[src/rtl/otter_pkg.sv]
// Shared types and constants for the OTTER pipeline hazard controller.
package otter_pkg;

  localparam int unsigned REG_ADDR_W = 5;
  localparam int unsigned FWD_SEL_W  = 2;
  localparam int unsigned FLUSH_CNT_W = 2;

  localparam logic [31:0] NOP_INSTR = 32'h00000013;

  typedef logic [REG_ADDR_W-1:0] reg_addr_t;

  typedef enum logic [FWD_SEL_W-1:0] {
    FWD_RF  = 2'd0,
    FWD_MEM = 2'd1,
    FWD_WB  = 2'd2
  } fwd_sel_t;

  typedef enum logic [1:0] {
    RUN        = 2'd0,
    LOAD_STALL = 2'd1,
    FLUSH      = 2'd2
  } hz_state_t;

  // Destination write port of a downstream pipeline stage.
  typedef struct packed {
    reg_addr_t rd;
    logic      reg_write;
  } wr_port_t;

  // True when a live write port targets a non-x0 source address.
  function automatic logic wr_hits(input wr_port_t wp, input reg_addr_t rs);
    return wp.reg_write && (rs != '0) && (wp.rd == rs);
  endfunction

endpackage

[src/rtl/otter_hazard_ctrl_if.sv]
// Pipeline-register taps into the hazard controller and its control outputs.
interface otter_hazard_ctrl_if #(
  parameter int unsigned CNT_W = 32
);
  import otter_pkg::*;

  reg_addr_t        de_rs1_addr;
  reg_addr_t        de_rs2_addr;
  logic             de_rs1_used;
  logic             de_rs2_used;
  reg_addr_t        ex_rd_addr;
  logic             ex_reg_write;
  logic             ex_is_load;
  logic             ex_ctrl_taken;
  reg_addr_t        mem_rd_addr;
  logic             mem_reg_write;
  reg_addr_t        wb_rd_addr;
  logic             wb_reg_write;

  logic             stall_if;
  logic             stall_de;
  logic             flush_de;
  logic             flush_ex;
  fwd_sel_t         fwd_a_sel;
  fwd_sel_t         fwd_b_sel;
  logic [CNT_W-1:0] stall_count;
  logic [CNT_W-1:0] flush_count;

  modport master (
    output de_rs1_addr, de_rs2_addr, de_rs1_used, de_rs2_used,
    output ex_rd_addr, ex_reg_write, ex_is_load, ex_ctrl_taken,
    output mem_rd_addr, mem_reg_write, wb_rd_addr, wb_reg_write,
    input  stall_if, stall_de, flush_de, flush_ex,
    input  fwd_a_sel, fwd_b_sel, stall_count, flush_count
  );

  modport slave (
    input  de_rs1_addr, de_rs2_addr, de_rs1_used, de_rs2_used,
    input  ex_rd_addr, ex_reg_write, ex_is_load, ex_ctrl_taken,
    input  mem_rd_addr, mem_reg_write, wb_rd_addr, wb_reg_write,
    output stall_if, stall_de, flush_de, flush_ex,
    output fwd_a_sel, fwd_b_sel, stall_count, flush_count
  );

endinterface

[src/rtl/otter_fwd_unit.sv]
// Per-operand forward select: newest live producer (MEM before WB) wins.
module otter_fwd_unit
  import otter_pkg::*;
(
  input  reg_addr_t i_rs_addr,
  input  logic      i_rs_used,
  input  wr_port_t  i_mem,
  input  wr_port_t  i_wb,
  output fwd_sel_t  o_sel
);

  always_comb begin
    o_sel = FWD_RF;
    if (i_rs_used) begin
      if (wr_hits(i_mem, i_rs_addr)) begin
        o_sel = FWD_MEM;
      end else if (wr_hits(i_wb, i_rs_addr)) begin
        o_sel = FWD_WB;
      end
    end
  end

endmodule

[src/rtl/otter_hazard_ctrl.sv]
// Stall / flush / forwarding controller for the 5-stage OTTER pipeline,
// with saturating stall and flush event counters.
module otter_hazard_ctrl
  import otter_pkg::*;
#(
  parameter int unsigned FLUSH_CYCLES = 2,
  parameter int unsigned CNT_W        = 32
) (
  input logic              CLK,
  input logic              RST,
  otter_hazard_ctrl_if.slave hz
);

  localparam logic [FLUSH_CNT_W-1:0] FLUSH_LOAD = FLUSH_CNT_W'(FLUSH_CYCLES - 1);
  localparam logic [CNT_W-1:0]       CNT_MAX    = '1;

  hz_state_t              r_state;
  hz_state_t              w_state_nxt;
  logic [FLUSH_CNT_W-1:0] r_flush_cnt;
  logic [FLUSH_CNT_W-1:0] w_flush_cnt_nxt;
  logic [CNT_W-1:0]       r_stall_count;
  logic [CNT_W-1:0]       r_flush_count;

  logic     w_load_use;
  logic     w_stall;
  logic     w_flush;
  logic     w_flush_evt;
  wr_port_t w_mem_wr;
  wr_port_t w_wb_wr;
  fwd_sel_t w_fwd_a;
  fwd_sel_t w_fwd_b;

  assign w_mem_wr = '{rd: hz.mem_rd_addr, reg_write: hz.mem_reg_write};
  assign w_wb_wr  = '{rd: hz.wb_rd_addr,  reg_write: hz.wb_reg_write};

  otter_fwd_unit u_fwd_a (
    .i_rs_addr (hz.de_rs1_addr),
    .i_rs_used (hz.de_rs1_used),
    .i_mem     (w_mem_wr),
    .i_wb      (w_wb_wr),
    .o_sel     (w_fwd_a)
  );

  otter_fwd_unit u_fwd_b (
    .i_rs_addr (hz.de_rs2_addr),
    .i_rs_used (hz.de_rs2_used),
    .i_mem     (w_mem_wr),
    .i_wb      (w_wb_wr),
    .o_sel     (w_fwd_b)
  );

  // A load in EX whose result a used DE source needs cannot be forwarded in time.
  always_comb begin
    w_load_use = 1'b0;
    if (hz.ex_is_load && hz.ex_reg_write && (hz.ex_rd_addr != '0)) begin
      w_load_use = (hz.de_rs1_used && (hz.de_rs1_addr == hz.ex_rd_addr)) ||
                   (hz.de_rs2_used && (hz.de_rs2_addr == hz.ex_rd_addr));
    end
  end

  always_ff @(negedge CLK or posedge RST) begin
    if (RST) begin
      r_state     <= RUN;
      r_flush_cnt <= '0;
    end else begin
      r_state     <= w_state_nxt;
      r_flush_cnt <= w_flush_cnt_nxt;
    end
  end

  // The first squash cycle happens in RUN, so FLUSH covers the remaining FLUSH_CYCLES-1.
  always_comb begin
    w_state_nxt     = r_state;
    w_flush_cnt_nxt = r_flush_cnt;
    w_stall         = 1'b0;
    w_flush         = 1'b0;
    w_flush_evt     = 1'b0;
    case (r_state)
      RUN: begin
        if (hz.ex_ctrl_taken) begin
          w_flush     = 1'b1;
          w_flush_evt = 1'b1;
          if (FLUSH_LOAD != '0) begin
            w_state_nxt     = FLUSH;
            w_flush_cnt_nxt = FLUSH_LOAD;
          end
        end else if (w_load_use) begin
          w_stall     = 1'b1;
          w_state_nxt = LOAD_STALL;
        end
      end
      LOAD_STALL: begin
        w_state_nxt = RUN;
      end
      FLUSH: begin
        w_flush         = 1'b1;
        w_flush_cnt_nxt = r_flush_cnt - FLUSH_CNT_W'(1);
        if (r_flush_cnt <= FLUSH_CNT_W'(1)) begin
          w_state_nxt     = RUN;
          w_flush_cnt_nxt = '0;
        end
      end
      default: begin
        w_state_nxt     = RUN;
        w_flush_cnt_nxt = '0;
      end
    endcase
  end

  always_ff @(negedge CLK or posedge RST) begin
    if (RST) begin
      r_stall_count <= '0;
      r_flush_count <= '0;
    end else begin
      if (w_stall && (r_stall_count != CNT_MAX)) begin
        r_stall_count <= r_stall_count + CNT_W'(1);
      end
      if (w_flush_evt && (r_flush_count != CNT_MAX)) begin
        r_flush_count <= r_flush_count + CNT_W'(1);
      end
    end
  end

  // Combinational controls are forced quiet while reset is held.
  assign hz.stall_if    = w_stall & ~RST;
  assign hz.stall_de    = w_stall & ~RST;
  assign hz.flush_de    = w_flush & ~RST;
  assign hz.flush_ex    = (w_flush | w_stall) & ~RST;
  assign hz.fwd_a_sel   = RST ? FWD_RF : w_fwd_a;
  assign hz.fwd_b_sel   = RST ? FWD_RF : w_fwd_b;
  assign hz.stall_count = r_stall_count;
  assign hz.flush_count = r_flush_count;

endmodule

[src/flat_wrapper.sv]
// flat-port wrapper written by rule: the top's interface ports become plain ports
module otter_hazard_ctrl_flat import otter_pkg::*;
#(
  parameter int unsigned FLUSH_CYCLES = 2,
  parameter int unsigned CNT_W        = 32
)
  (CLK, RST, hz_de_rs1_addr, hz_de_rs2_addr, hz_de_rs1_used, hz_de_rs2_used, hz_ex_rd_addr, hz_ex_reg_write, hz_ex_is_load, hz_ex_ctrl_taken, hz_mem_rd_addr, hz_mem_reg_write, hz_wb_rd_addr, hz_wb_reg_write, hz_stall_if, hz_stall_de, hz_flush_de, hz_flush_ex, hz_fwd_a_sel, hz_fwd_b_sel, hz_stall_count, hz_flush_count);
  otter_hazard_ctrl_if #(.CNT_W(CNT_W)) hz_i ();
  input logic CLK;
  input logic RST;
  input wire logic [$bits(hz_i.de_rs1_addr)-1:0] hz_de_rs1_addr;
  input wire logic [$bits(hz_i.de_rs2_addr)-1:0] hz_de_rs2_addr;
  input wire logic [$bits(hz_i.de_rs1_used)-1:0] hz_de_rs1_used;
  input wire logic [$bits(hz_i.de_rs2_used)-1:0] hz_de_rs2_used;
  input wire logic [$bits(hz_i.ex_rd_addr)-1:0] hz_ex_rd_addr;
  input wire logic [$bits(hz_i.ex_reg_write)-1:0] hz_ex_reg_write;
  input wire logic [$bits(hz_i.ex_is_load)-1:0] hz_ex_is_load;
  input wire logic [$bits(hz_i.ex_ctrl_taken)-1:0] hz_ex_ctrl_taken;
  input wire logic [$bits(hz_i.mem_rd_addr)-1:0] hz_mem_rd_addr;
  input wire logic [$bits(hz_i.mem_reg_write)-1:0] hz_mem_reg_write;
  input wire logic [$bits(hz_i.wb_rd_addr)-1:0] hz_wb_rd_addr;
  input wire logic [$bits(hz_i.wb_reg_write)-1:0] hz_wb_reg_write;
  output wire logic [$bits(hz_i.stall_if)-1:0] hz_stall_if;
  output wire logic [$bits(hz_i.stall_de)-1:0] hz_stall_de;
  output wire logic [$bits(hz_i.flush_de)-1:0] hz_flush_de;
  output wire logic [$bits(hz_i.flush_ex)-1:0] hz_flush_ex;
  output wire logic [$bits(hz_i.fwd_a_sel)-1:0] hz_fwd_a_sel;
  output wire logic [$bits(hz_i.fwd_b_sel)-1:0] hz_fwd_b_sel;
  output wire logic [$bits(hz_i.stall_count)-1:0] hz_stall_count;
  output wire logic [$bits(hz_i.flush_count)-1:0] hz_flush_count;
  assign hz_i.de_rs1_addr = hz_de_rs1_addr;
  assign hz_i.de_rs2_addr = hz_de_rs2_addr;
  assign hz_i.de_rs1_used = hz_de_rs1_used;
  assign hz_i.de_rs2_used = hz_de_rs2_used;
  assign hz_i.ex_rd_addr = hz_ex_rd_addr;
  assign hz_i.ex_reg_write = hz_ex_reg_write;
  assign hz_i.ex_is_load = hz_ex_is_load;
  assign hz_i.ex_ctrl_taken = hz_ex_ctrl_taken;
  assign hz_i.mem_rd_addr = hz_mem_rd_addr;
  assign hz_i.mem_reg_write = hz_mem_reg_write;
  assign hz_i.wb_rd_addr = hz_wb_rd_addr;
  assign hz_i.wb_reg_write = hz_wb_reg_write;
  assign hz_stall_if = hz_i.stall_if;
  assign hz_stall_de = hz_i.stall_de;
  assign hz_flush_de = hz_i.flush_de;
  assign hz_flush_ex = hz_i.flush_ex;
  assign hz_fwd_a_sel = hz_i.fwd_a_sel;
  assign hz_fwd_b_sel = hz_i.fwd_b_sel;
  assign hz_stall_count = hz_i.stall_count;
  assign hz_flush_count = hz_i.flush_count;
  otter_hazard_ctrl #(.FLUSH_CYCLES(FLUSH_CYCLES), .CNT_W(CNT_W)) u_core (.CLK(CLK), .RST(RST), .hz(hz_i));
endmodule
[config.mk]
export PLATFORM = ihp-sg13g2
export DESIGN_NAME = otter_hazard_ctrl_flat
export DESIGN_NICKNAME = d
export VERILOG_FILES = /design/src/rtl/otter_pkg.sv /design/src/rtl/otter_hazard_ctrl_if.sv /design/src/rtl/otter_fwd_unit.sv /design/src/rtl/otter_hazard_ctrl.sv /design/src/flat_wrapper.sv
export SDC_FILE = /design/constraint.sdc
export NUM_CORES = 1
export LEC_CHECK = 0
export BUFFER_PORTS_ARGS = -buffer_cell sg13g2_buf_1
export CORE_MARGIN = 24
export CORE_UTILIZATION = 45
export CTS_CLUSTER_DIAMETER = 200
export DETAILED_ROUTE_END_ITERATION = 8
export PLACE_DENSITY = 0.7
export SYNTH_ARGS = -nofsm -noshare
export SYNTH_HDL_FRONTEND = slang
export SYNTH_HIERARCHICAL = 1
export SYNTH_SLANG_ARGS = --single-unit
[constraint.sdc]
create_clock -name CLK -period 2.27 [get_ports CLK]
set_input_delay 0.454 -clock CLK [delete_from_list [all_inputs] [get_ports CLK]]
set_output_delay 0.454 -clock CLK [all_outputs]
set_load 0.01 [all_outputs]
==> results.yml, run 1 <==
finish:
  nets: 662
  final_area_sq_um: 9470
  layout_commonest_cell: "buf_1"
  area_growth_syn_to_layout_pct: 43.8
  final_cell_mix: "buf_1 (104), inv_1 (91), buf_2 (59), dfrbpq_2 (59), xnor2_1 (58)"
  drive_gt1_share_pct: 31.0
  num_antenna_cells: 0
critical_path:
  criticalPathCategory: "flip-flop to output port"
  rr_worst_depth: 7
  path_max_fanout: 2
  worstSetupEndpointType: "output port"
  cp_top_family: "simple AND/OR/NAND/NOR gates"
  startpoint: "u_core/r_state[1]"
  crit_path_start_kind: "flip-flop"
  critPathRequiredTime_ns: 1.82
  regToRegStartpoint: "u_core/hz.flush_count[26]"
  r2r-end: "u_core/hz.flush_count[0]"
  cpPeakStageDelay_ns: 0.23
  crit_chain: "or2_1 > or4_1 > nor2_2 > buf_1 > buf_2"
  r2r_setup_slack_ns: 0.71
  arrival_ns: 2.22
  cp_slowest_cell: "or4_1"
  cp.buffers_inverters: 2
sta:
  relSlewSlack_pct: 87.8
  rsz0062_at_grt: "true"
  finalHoldViolCount: 0
  drv_fanout: 1
  hold-worst-slack_ns: 0.275
  fin_ws_ns: -0.408
  clock_skew_ns: 0.0224
  finalMaxSlewViolations: 0
  finalSetupViolCount: 38
  worst_pin_slew_ns: 0.305
worst_hold_path:
  hold_path_class: "flip-flop to flip-flop"
  hold_end: "u_core/r_flush_cnt[1]"
  hold_path_depth: 1
  min_from: "u_core/r_flush_cnt[1]"
detailed_routing:
  drt-total-wl_microns: 15000
  num_vias: 3453
  first_pass_iters: 4
  drc: 0
  ant_nets: 0
  drt_iter0_drc: 150
  viasPerCell: 5.41
  wl_per_cell_microns: 23.5
clocking:
  cts-htree-levels: 4
  clockBufferDepth: 2
  clockRootBuffer: "buf_4"
  clkLatencyLatePin_ns: 0.33
  numCtsBuffers: 17
  hold_buffers: 0
  cts_tree: "built"
  cts_sinks: 68
  clk_pin_slew_ns: 0.02
placement:
  portBuffers: 105
  gp_congestion: 0.528
  placed_area_sq_um: 7890
  dpl_worst_slack_ns: -0.548
  dp_hpwl_microns: 11200
die:
  rows: 31
  initial_core_util_pct: 46.5
  die-area_sq_um: 28600
  io_pins: 106
  die_h_microns: 169
  coreArea_sq_um: 14200
  n_tap_cell: 0
  fp.dieW_microns: 169
logic_synthesis:
  synthDistinctLibCells: 32
  netlist_area_sq_um: 6590
  synth-seq-area-share_pct: 50.6
  syn-instance-count: 358
  ys_warn_count: 6
  syn_area_per_cell_sq_um: 18.4
  ys_seq_elements: 68
  synth_nets: 392
outcome:
  violations: "max-fanout violations, negative setup slack"
  outcome: "finished with violations"
power:
  p_clk_share_pct: 36.4
  p_int_uw: 2500
  power.static_leakage_uw: 0.362
  power_density_nw_per_um2: 335
  peakVddDrop_mv: 6.10
  seqPwrFrac_pct: 54.3
  p_switching_uw: 677
  combinationalPowerShare_pct: 9.3
  p_sw_share_pct: 21.3
grt:
  grt_pass1_wl_microns: 22400
  antenna_found_initial: 0
  grt_pass1_vias: 3387
  grt_start_max_net_pins: 17
  grt.total_usage_pct: 6.86
  overflow: 0
flow_run:
  cap_violations: 0
## layer usage
layer	wire, microns	vias to the layer above	track usage [%]
Metal3	5630	87	9.58
Metal2	8850	1503	18.8
Metal5	0	-	0
Metal1	-	1863	-
Metal4	488	0	0.126
## repair_timing
action | 4_1_cts | 5_1_grt
pin swaps | 9 | 15
gates resized for setup | 57 | 102
gates cloned | 0 | 0
setup buffers | 4 | 26
setup endpoints to repair | 72 | 111
## synth_stat cells
cell	n	area share, %
o21ai_1	3	0.41
or4_1	1	0.22
or3_1	2	0.39
xnor2_1	58	13
nor2_1	11	1.2
nand2_2	1	0.17
buf_2	4	0.55
nor4_2	6	2.0
nand4_1	20	3.3
nand3_1	35	4.8
and4_1	9	2.0
inv_4	1	0.17
nand3b_1	1	0.19
a22oi_1	3	0.49
inv_1	13	1.1
nand2b_1	3	0.41
nor2b_2	3	0.58
buf_1	1	0.11
and3_1	8	1.5
a21oi_1	8	1.1
nand2_1	24	2.6
a21o_1	1	0.19
xor2_1	24	5.3
nor3_1	6	0.83
nor3_2	2	0.50
nor2_2	1	0.17
and2_1	14	1.9
nor2b_1	7	0.96
mux2_1	3	0.83
or2_1	6	0.83
dfrbpq_1	68	51
nor4_1	11	1.8
## how the worst max path moves through the flow
stage,slack (ns),to,cells after the start
after global placement,-0.52,u_core/hz.stall_count[22],10
after global routing,-0.52,hz_stall_if,5
final,-0.41,hz_stall_if,5
after floorplan,-0.35,u_core/hz.stall_count[26],9
after CTS,-0.48,hz_stall_if,6
after detailed placement,-0.55,u_core/hz.stall_count[24],10
## cell type report
| cell class | count | area, sq um |
|---|---|---|
| Clock buffer | 17 | 392 |
| Clock inverter | 80 | 435 |
| Inverter | 13 | 88.9 |
| Timing Repair Buffer | 189 | 1860 |
| Fill cell | 698 | 4700 |
| Multi-Input combinational cell | 271 | 3260 |
| Sequential cell | 68 | 3440 |
## metrics by stage
stage / std cells / TNS, ns / util, % / total power, uW
finish: 638 / -11.46 / 66.8 / 3180
CTS: 613 / -13.74 / 62.7 / 3110
global route: 638 / -13.77 / 66.8 / 3330
global placement: 513 / -24.57 / 55.6 / 2060
floorplan: 358 / -14.23 / - / 1960
detailed placement: 513 / -25.36 / 55.6 / 2070
## logic make-up (layout without fill, tap and decap cells)
group                  count (synthesis)  in the layout  synth area share, %
AND/OR/NAND/NOR                      171            171                 26.5
AO/OA/AOI/OAI                         15             15                 2.20
XOR/XNOR                              82             82                 18.1
multiplexers                           3              3                0.826
flip-flops                            68             68                 50.6
buffers and inverters                 19            299                 1.90
## power by group through the flow
stage	registers, uW	clock network, uW	logic, uW
floorplan	1740	130	88.8
global placement	1740	130	194
detailed placement	1740	130	199
CTS	1730	1160	210
global route	1730	1290	324
finish	1720	1160	297
## flip-flops by register name, summed over array words and instances, names as in the netlist
signal                 flops
u_core/hz.flush_count     32
u_core/hz.stall_count     32
u_core/r_flush_cnt         2
u_core/r_state             2
No activity file was read; power rests on OpenSTA's default activity.
==> run 2: changes to the inputs <==
Settings changed: CORE_UTILIZATION 45 to 54, PLACE_DENSITY 0.7 to 0.82.
Clock period 2.27 ns to 2.7 ns, I/O delays scaled along.
==> run 2 against run 1 <==
The run still ends with max-fanout violations, negative setup slack unresolved. Power is 18% lower. Via count is 1.8% lower. Critical path depth stayed put. Clock power is 16% lower. Cell area is 6.7% lower. Critical endpoint is now hz_stall_de. Final cell count is 4.4% lower. Hold slack hardly changed. Highest routed layer unchanged.
==> results.yml, run 2 (same netlist as run 1, synthesis figures left out) <==
die:
  initial_core_util_pct: 56.4
  fp.dieW_microns: 158
  rows: 28
  io_pins: 106
  n_tap_cell: 0
  coreArea_sq_um: 11700
  die_h_microns: 158
  die-area_sq_um: 25100
placement:
  gp_congestion: 0.514
  dp_hpwl_microns: 11400
  dpl_worst_slack_ns: -0.450
  portBuffers: 105
finish:
  drive_gt1_share_pct: 11.3
  final_cell_mix: "buf_1 (137), inv_1 (91), dfrbpq_1 (68)"
  layout_commonest_cell: "buf_1"
  num_antenna_cells: 0
  area_growth_syn_to_layout_pct: 34.2
  nets: 634
detailed_routing:
  ant_nets: 0
  drc: 0
  drt-total-wl_microns: 15000
  wl_metal2_microns: 8860
  first_pass_iters: 4
  top_layer: "Metal4"
  viasPerCell: 5.56
  dr_wl_metal3_microns: 5530
  drt_iter0_drc: 194
  wl_metal4_microns: 590
  num_vias: 3390
  wl_per_cell_microns: 24.6
clocking:
  cts-htree-levels: 4
  clockRootBuffer: "buf_4"
  cts_sinks: 68
  clockBufferDepth: 2
  clk_pin_slew_ns: 0.02
  numCtsBuffers: 17
  clkLatencyLatePin_ns: 0.33
  cts_tree: "built"
outcome:
  violations: "max-fanout violations, negative setup slack"
  outcome: "finished with violations"
sta:
  relSlewSlack_pct: 86.7
  fin_ws_ns: -0.280
  worst_pin_slew_ns: 0.334
  finalHoldViolCount: 0
  fin_tns_setup_ns: -5.37
  finalMaxSlewViolations: 0
  rsz0062_at_grt: "true"
  drv_fanout: 1
  finalSetupViolCount: 36
  clock_skew_ns: 0.0155
grt:
  grt_pass1_vias: 3486
  grt_start_max_net_pins: 17
  antenna_found_initial: 0
  grt.total_usage_pct: 8.17
  overflow: 0
  grt_pass1_wl_microns: 23700
critical_path:
  path_max_fanout: 2
  crit_path_start_kind: "flip-flop"
  critPathRequiredTime_ns: 2.16
  arrival_ns: 2.44
  criticalPathCategory: "flip-flop to output port"
  worstSetupEndpointType: "output port"
power:
  power_density_nw_per_um2: 294
  peakVddDrop_mv: 3.18
  power.static_leakage_uw: 0.233
flow_run:
  cap_violations: 0
worst_hold_path:
  hold_path_class: "flip-flop to flip-flop"
-- run 2: worst paths after layout --
path / from / to / slack [ns] / cells past startpoint
worst max-delay path: u_core/r_state[1] / hz_stall_de / -0.28 / 5
worst min-delay path: u_core/r_flush_cnt[1] / u_core/r_flush_cnt[1] / 0.27 / 1
worst max register to register: u_core/hz.stall_count[6] / u_core/hz.stall_count[29] / 1.06 / 6
worst min register to register: u_core/r_flush_cnt[1] / u_core/r_flush_cnt[1] / 0.27 / 1
max in group asynchronous: RST / u_core/hz.stall_count[17] / 0.59 / 4
min in group asynchronous: RST / u_core/hz.stall_count[10] / 1.90 / 3
-- run 2: worst max-delay path: stages, from the launching register on --
cell	delay [ns]
dfrbpq_1	0.17
or2_1	0.11
or4_1	0.23
nor2_2	0.08
buf_2	0.11
buf_8	0.08
-- run 2: through the flow --
stage | power, uW | util [%] | instance area [sq um] | hold slack (ns) | cells
after floorplan | 1650 | - | 6640 | 0.256 | 358
after global placement | 1730 | 67.3 | 7860 | 0.269 | 512
after detailed placement | 1740 | 67.3 | 7860 | 0.268 | 512
after CTS | 2610 | 74.7 | 8720 | 0.277 | 609
after global routing | 2730 | 75.7 | 8840 | 0.291 | 610
final | 2600 | 75.7 | 8840 | 0.275 | 610
-- run 2: per-layer routing --
metal | up-vias | track usage, %
Metal2 | 1513 | 23.0
Metal1 | 1800 | -
Metal4 | 0 | 0.545
Metal3 | 77 | 10.7
Metal5 | - | 0
-- run 2: power breakdown --
group	switching [uW]	internal, uW
clock network	440	539
registers	37.9	1410
logic	92.6	78.4
-- run 2: cell type report --
cell class                      instances  area, sq um
Timing Repair Buffer                  161         1370
Clock buffer                           17          392
Fill cell                             515         2840
Inverter                               13         85.3
Clock inverter                         80          435
Sequential cell                        68         3330
Multi-Input combinational cell        271         3230
-- run 2: what timing repair did --
| item | CTS | global route |
|---|---|---|
| setup buffers | 2 | 3 |
| gates resized for setup | 7 | 15 |
| hold endpoints to repair | 0 | 0 |
| cloned | 0 | 0 |
| setup endpoints to repair | 36 | 38 |
| hold buffers | 0 | 0 |
| pin swaps | 2 | 11 |
==> run 3: changes to the inputs <==
Settings changed: CORE_MARGIN 24 to unset.
==> run 3 against run 2 <==
The run still ends with max-fanout violations, negative setup slack unresolved. Via count rose by 5.7%. Critical endpoint unchanged. Sequential power barely moved. Register-to-register slack got worse by 0.07 ns. Flip-flop and latch count did not move. Wire length rose by 1.4%. Highest routed layer unchanged. Setup slack got worse by 0.010 ns. Largest power group unchanged. Sequential share of layout area fell by 0.71 points. Clock-buffer cell count did not move. Clock power barely moved. Cell area rose by 1.9%. Utilization rose by 1.8 points. Non-clock buffer count rose by 15.
==> results.yml, run 3 (same netlist as run 1, synthesis figures left out) <==
critical_path:
  cp.buffers_inverters: 2
  arrival_ns: 2.45
  crit_chain: "or2_1 > or4_1 > nor2_2 > buf_2 > buf_2"
  crit_path_start_kind: "flip-flop"
  cp_slowest_cell: "or4_1"
  criticalPathCategory: "flip-flop to output port"
  worstSetupEndpointType: "output port"
  cpPeakStageDelay_ns: 0.22
  path_max_fanout: 2
  r2r-end: "u_core/hz.stall_count[27]"
  critPathRequiredTime_ns: 2.16
  r2r_setup_slack_ns: 0.99
  regToRegStartpoint: "u_core/hz.stall_count[7]"
  rr_worst_depth: 6
  cpMostUsedCell: "buf_2"
  cp_top_family: "simple AND/OR/NAND/NOR gates"
finish:
  layout_commonest_cell: "buf_1"
  nets: 649
  final_util_pct: 77.5
  drive_gt1_share_pct: 12.6
  num_antenna_cells: 0
  final_area_sq_um: 9010
  area_growth_syn_to_layout_pct: 36.8
  final_cell_mix: "buf_1 (146), inv_1 (91), dfrbpq_1 (68)"
  fillers: 481
clocking:
  numCtsBuffers: 17
  clockBufferDepth: 2
  clkLatencyLatePin_ns: 0.33
  cts_tree: "built"
  cts_sinks: 68
  clockRootBuffer: "buf_4"
  clk_pin_slew_ns: 0.02
  hold_buffers: 0
  cts-htree-levels: 4
worst_hold_path:
  min_from: "u_core/r_flush_cnt[1]"
  hold_end: "u_core/r_flush_cnt[1]"
  hold_path_class: "flip-flop to flip-flop"
  hold_path_depth: 1
outcome:
  violations: "max-fanout violations, negative setup slack"
  outcome: "finished with violations"
placement:
  portBuffers: 105
  gp_congestion: 0.544
  placed_area_sq_um: 7900
  dp_hpwl_microns: 10800
  dpl_worst_slack_ns: -0.469
sta:
  finalSetupViolCount: 36
  finalHoldViolCount: 0
  finalMaxSlewViolations: 0
  fin_tns_setup_ns: -5.75
  drv_fanout: 1
  hold-worst-slack_ns: 0.278
  rsz0062_at_grt: "true"
  worst_pin_slew_ns: 0.370
  fin_ws_ns: -0.290
  clock_skew_ns: 0.0148
  relSlewSlack_pct: 85.2
grt:
  grt_start_max_net_pins: 17
  grt_pass1_wl_microns: 24300
  grt_pass1_vias: 3570
  antenna_found_initial: 0
  grt.total_usage_pct: 10.1
  overflow: 0
detailed_routing:
  dr_wl_metal3_microns: 5380
  first_pass_iters: 4
  wl_per_cell_microns: 24.3
  num_vias: 3582
  drt-total-wl_microns: 15200
  wl_metal2_microns: 8740
  wl_metal4_microns: 1080
  ant_nets: 0
  viasPerCell: 5.73
  drc: 0
  top_layer: "Metal4"
  drt_iter0_drc: 253
power:
  seqPwrFrac_pct: 55.8
  p_sw_share_pct: 21.7
  peakVddDrop_mv: 4.90
  power_density_nw_per_um2: 289
  p_clk_share_pct: 37.6
  p_switching_uw: 565
  combinationalPowerShare_pct: 6.6
  power.static_leakage_uw: 0.224
  p_int_uw: 2040
die:
  die_h_microns: 145
  fp.dieW_microns: 145
  rows: 28
  initial_core_util_pct: 56.6
  io_pins: 106
  die-area_sq_um: 21200
  n_tap_cell: 0
  coreArea_sq_um: 11600
flow_run:
  cap_violations: 0
run 3: cell types whose count changed in the layout (fill, tap and decap cells not counted), sizes merged:
cell	previous run	this run
buf	178	193
run 3: what timing repair did:
action / CTS / global route
setup buffers: 9 / 2
setup endpoints to repair: 35 / 40
resized for setup: 32 / 6
pin swaps: 15 / 13
run 3: worst register-to-register path: cells and delay by family (launching register included):
kind | cells | stage delay [ns]
simple gates | 5 | 1.20
mux | 1 | 0.16
flops | 1 | 0.23
run 3: layout make-up:
type | instances | area (sq um) | share of cell area, %
flip-flops and latches | 68 | 3330 | 37.0
multi-input cells | 271 | 3250 | 36.1
repair buffers | 176 | 1520 | 16.8
clock inverters | 80 | 435 | 4.83
clock buffers | 17 | 392 | 4.35
inverters | 13 | 85.3 | 0.946
run 3: worst max-delay path by stage:
stage                      startpoint                         to  slack, ns  cells after the start
finish              u_core/r_state[1]                hz_stall_de      -0.29                      5
CTS                 u_core/r_state[0]                hz_stall_de      -0.33                      6
global placement     hz_ex_rd_addr[0]  u_core/hz.stall_count[27]      -0.41                     10
floorplan           hz_de_rs2_addr[0]  u_core/hz.stall_count[22]      -0.24                      9
global route        u_core/r_state[1]                hz_stall_de      -0.38                      5
detailed placement   hz_ex_rd_addr[0]  u_core/hz.stall_count[19]      -0.47                     10
run 3: metrics by stage:
step                      instances  power (uW)
after global routing            625        2740
final                           625        2600
after floorplan                 358        1650
after CTS                       625        2610
after detailed placement        521        1740
after global placement          520        1730
run 3: layer usage:
| layer | vias up | global-route usage (%) |
|---|---|---|
| Metal1 | 1829 | - |
| Metal5 | - | 0 |
| Metal4 | 0 | 0.501 |
| Metal2 | 1597 | 29.5 |
| Metal3 | 156 | 12.6 |
run 3: power by group through the flow:
stage          clock network (uW)  logic (uW)  registers, uW
6_report                      979         171           1450
5_1_grt                      1100         188           1460
4_1_cts                       986         173           1450
3_5_place_dp                  109         167           1460
3_3_place_gp                  109         160           1460
2_1_floorplan                 109        74.2           1460
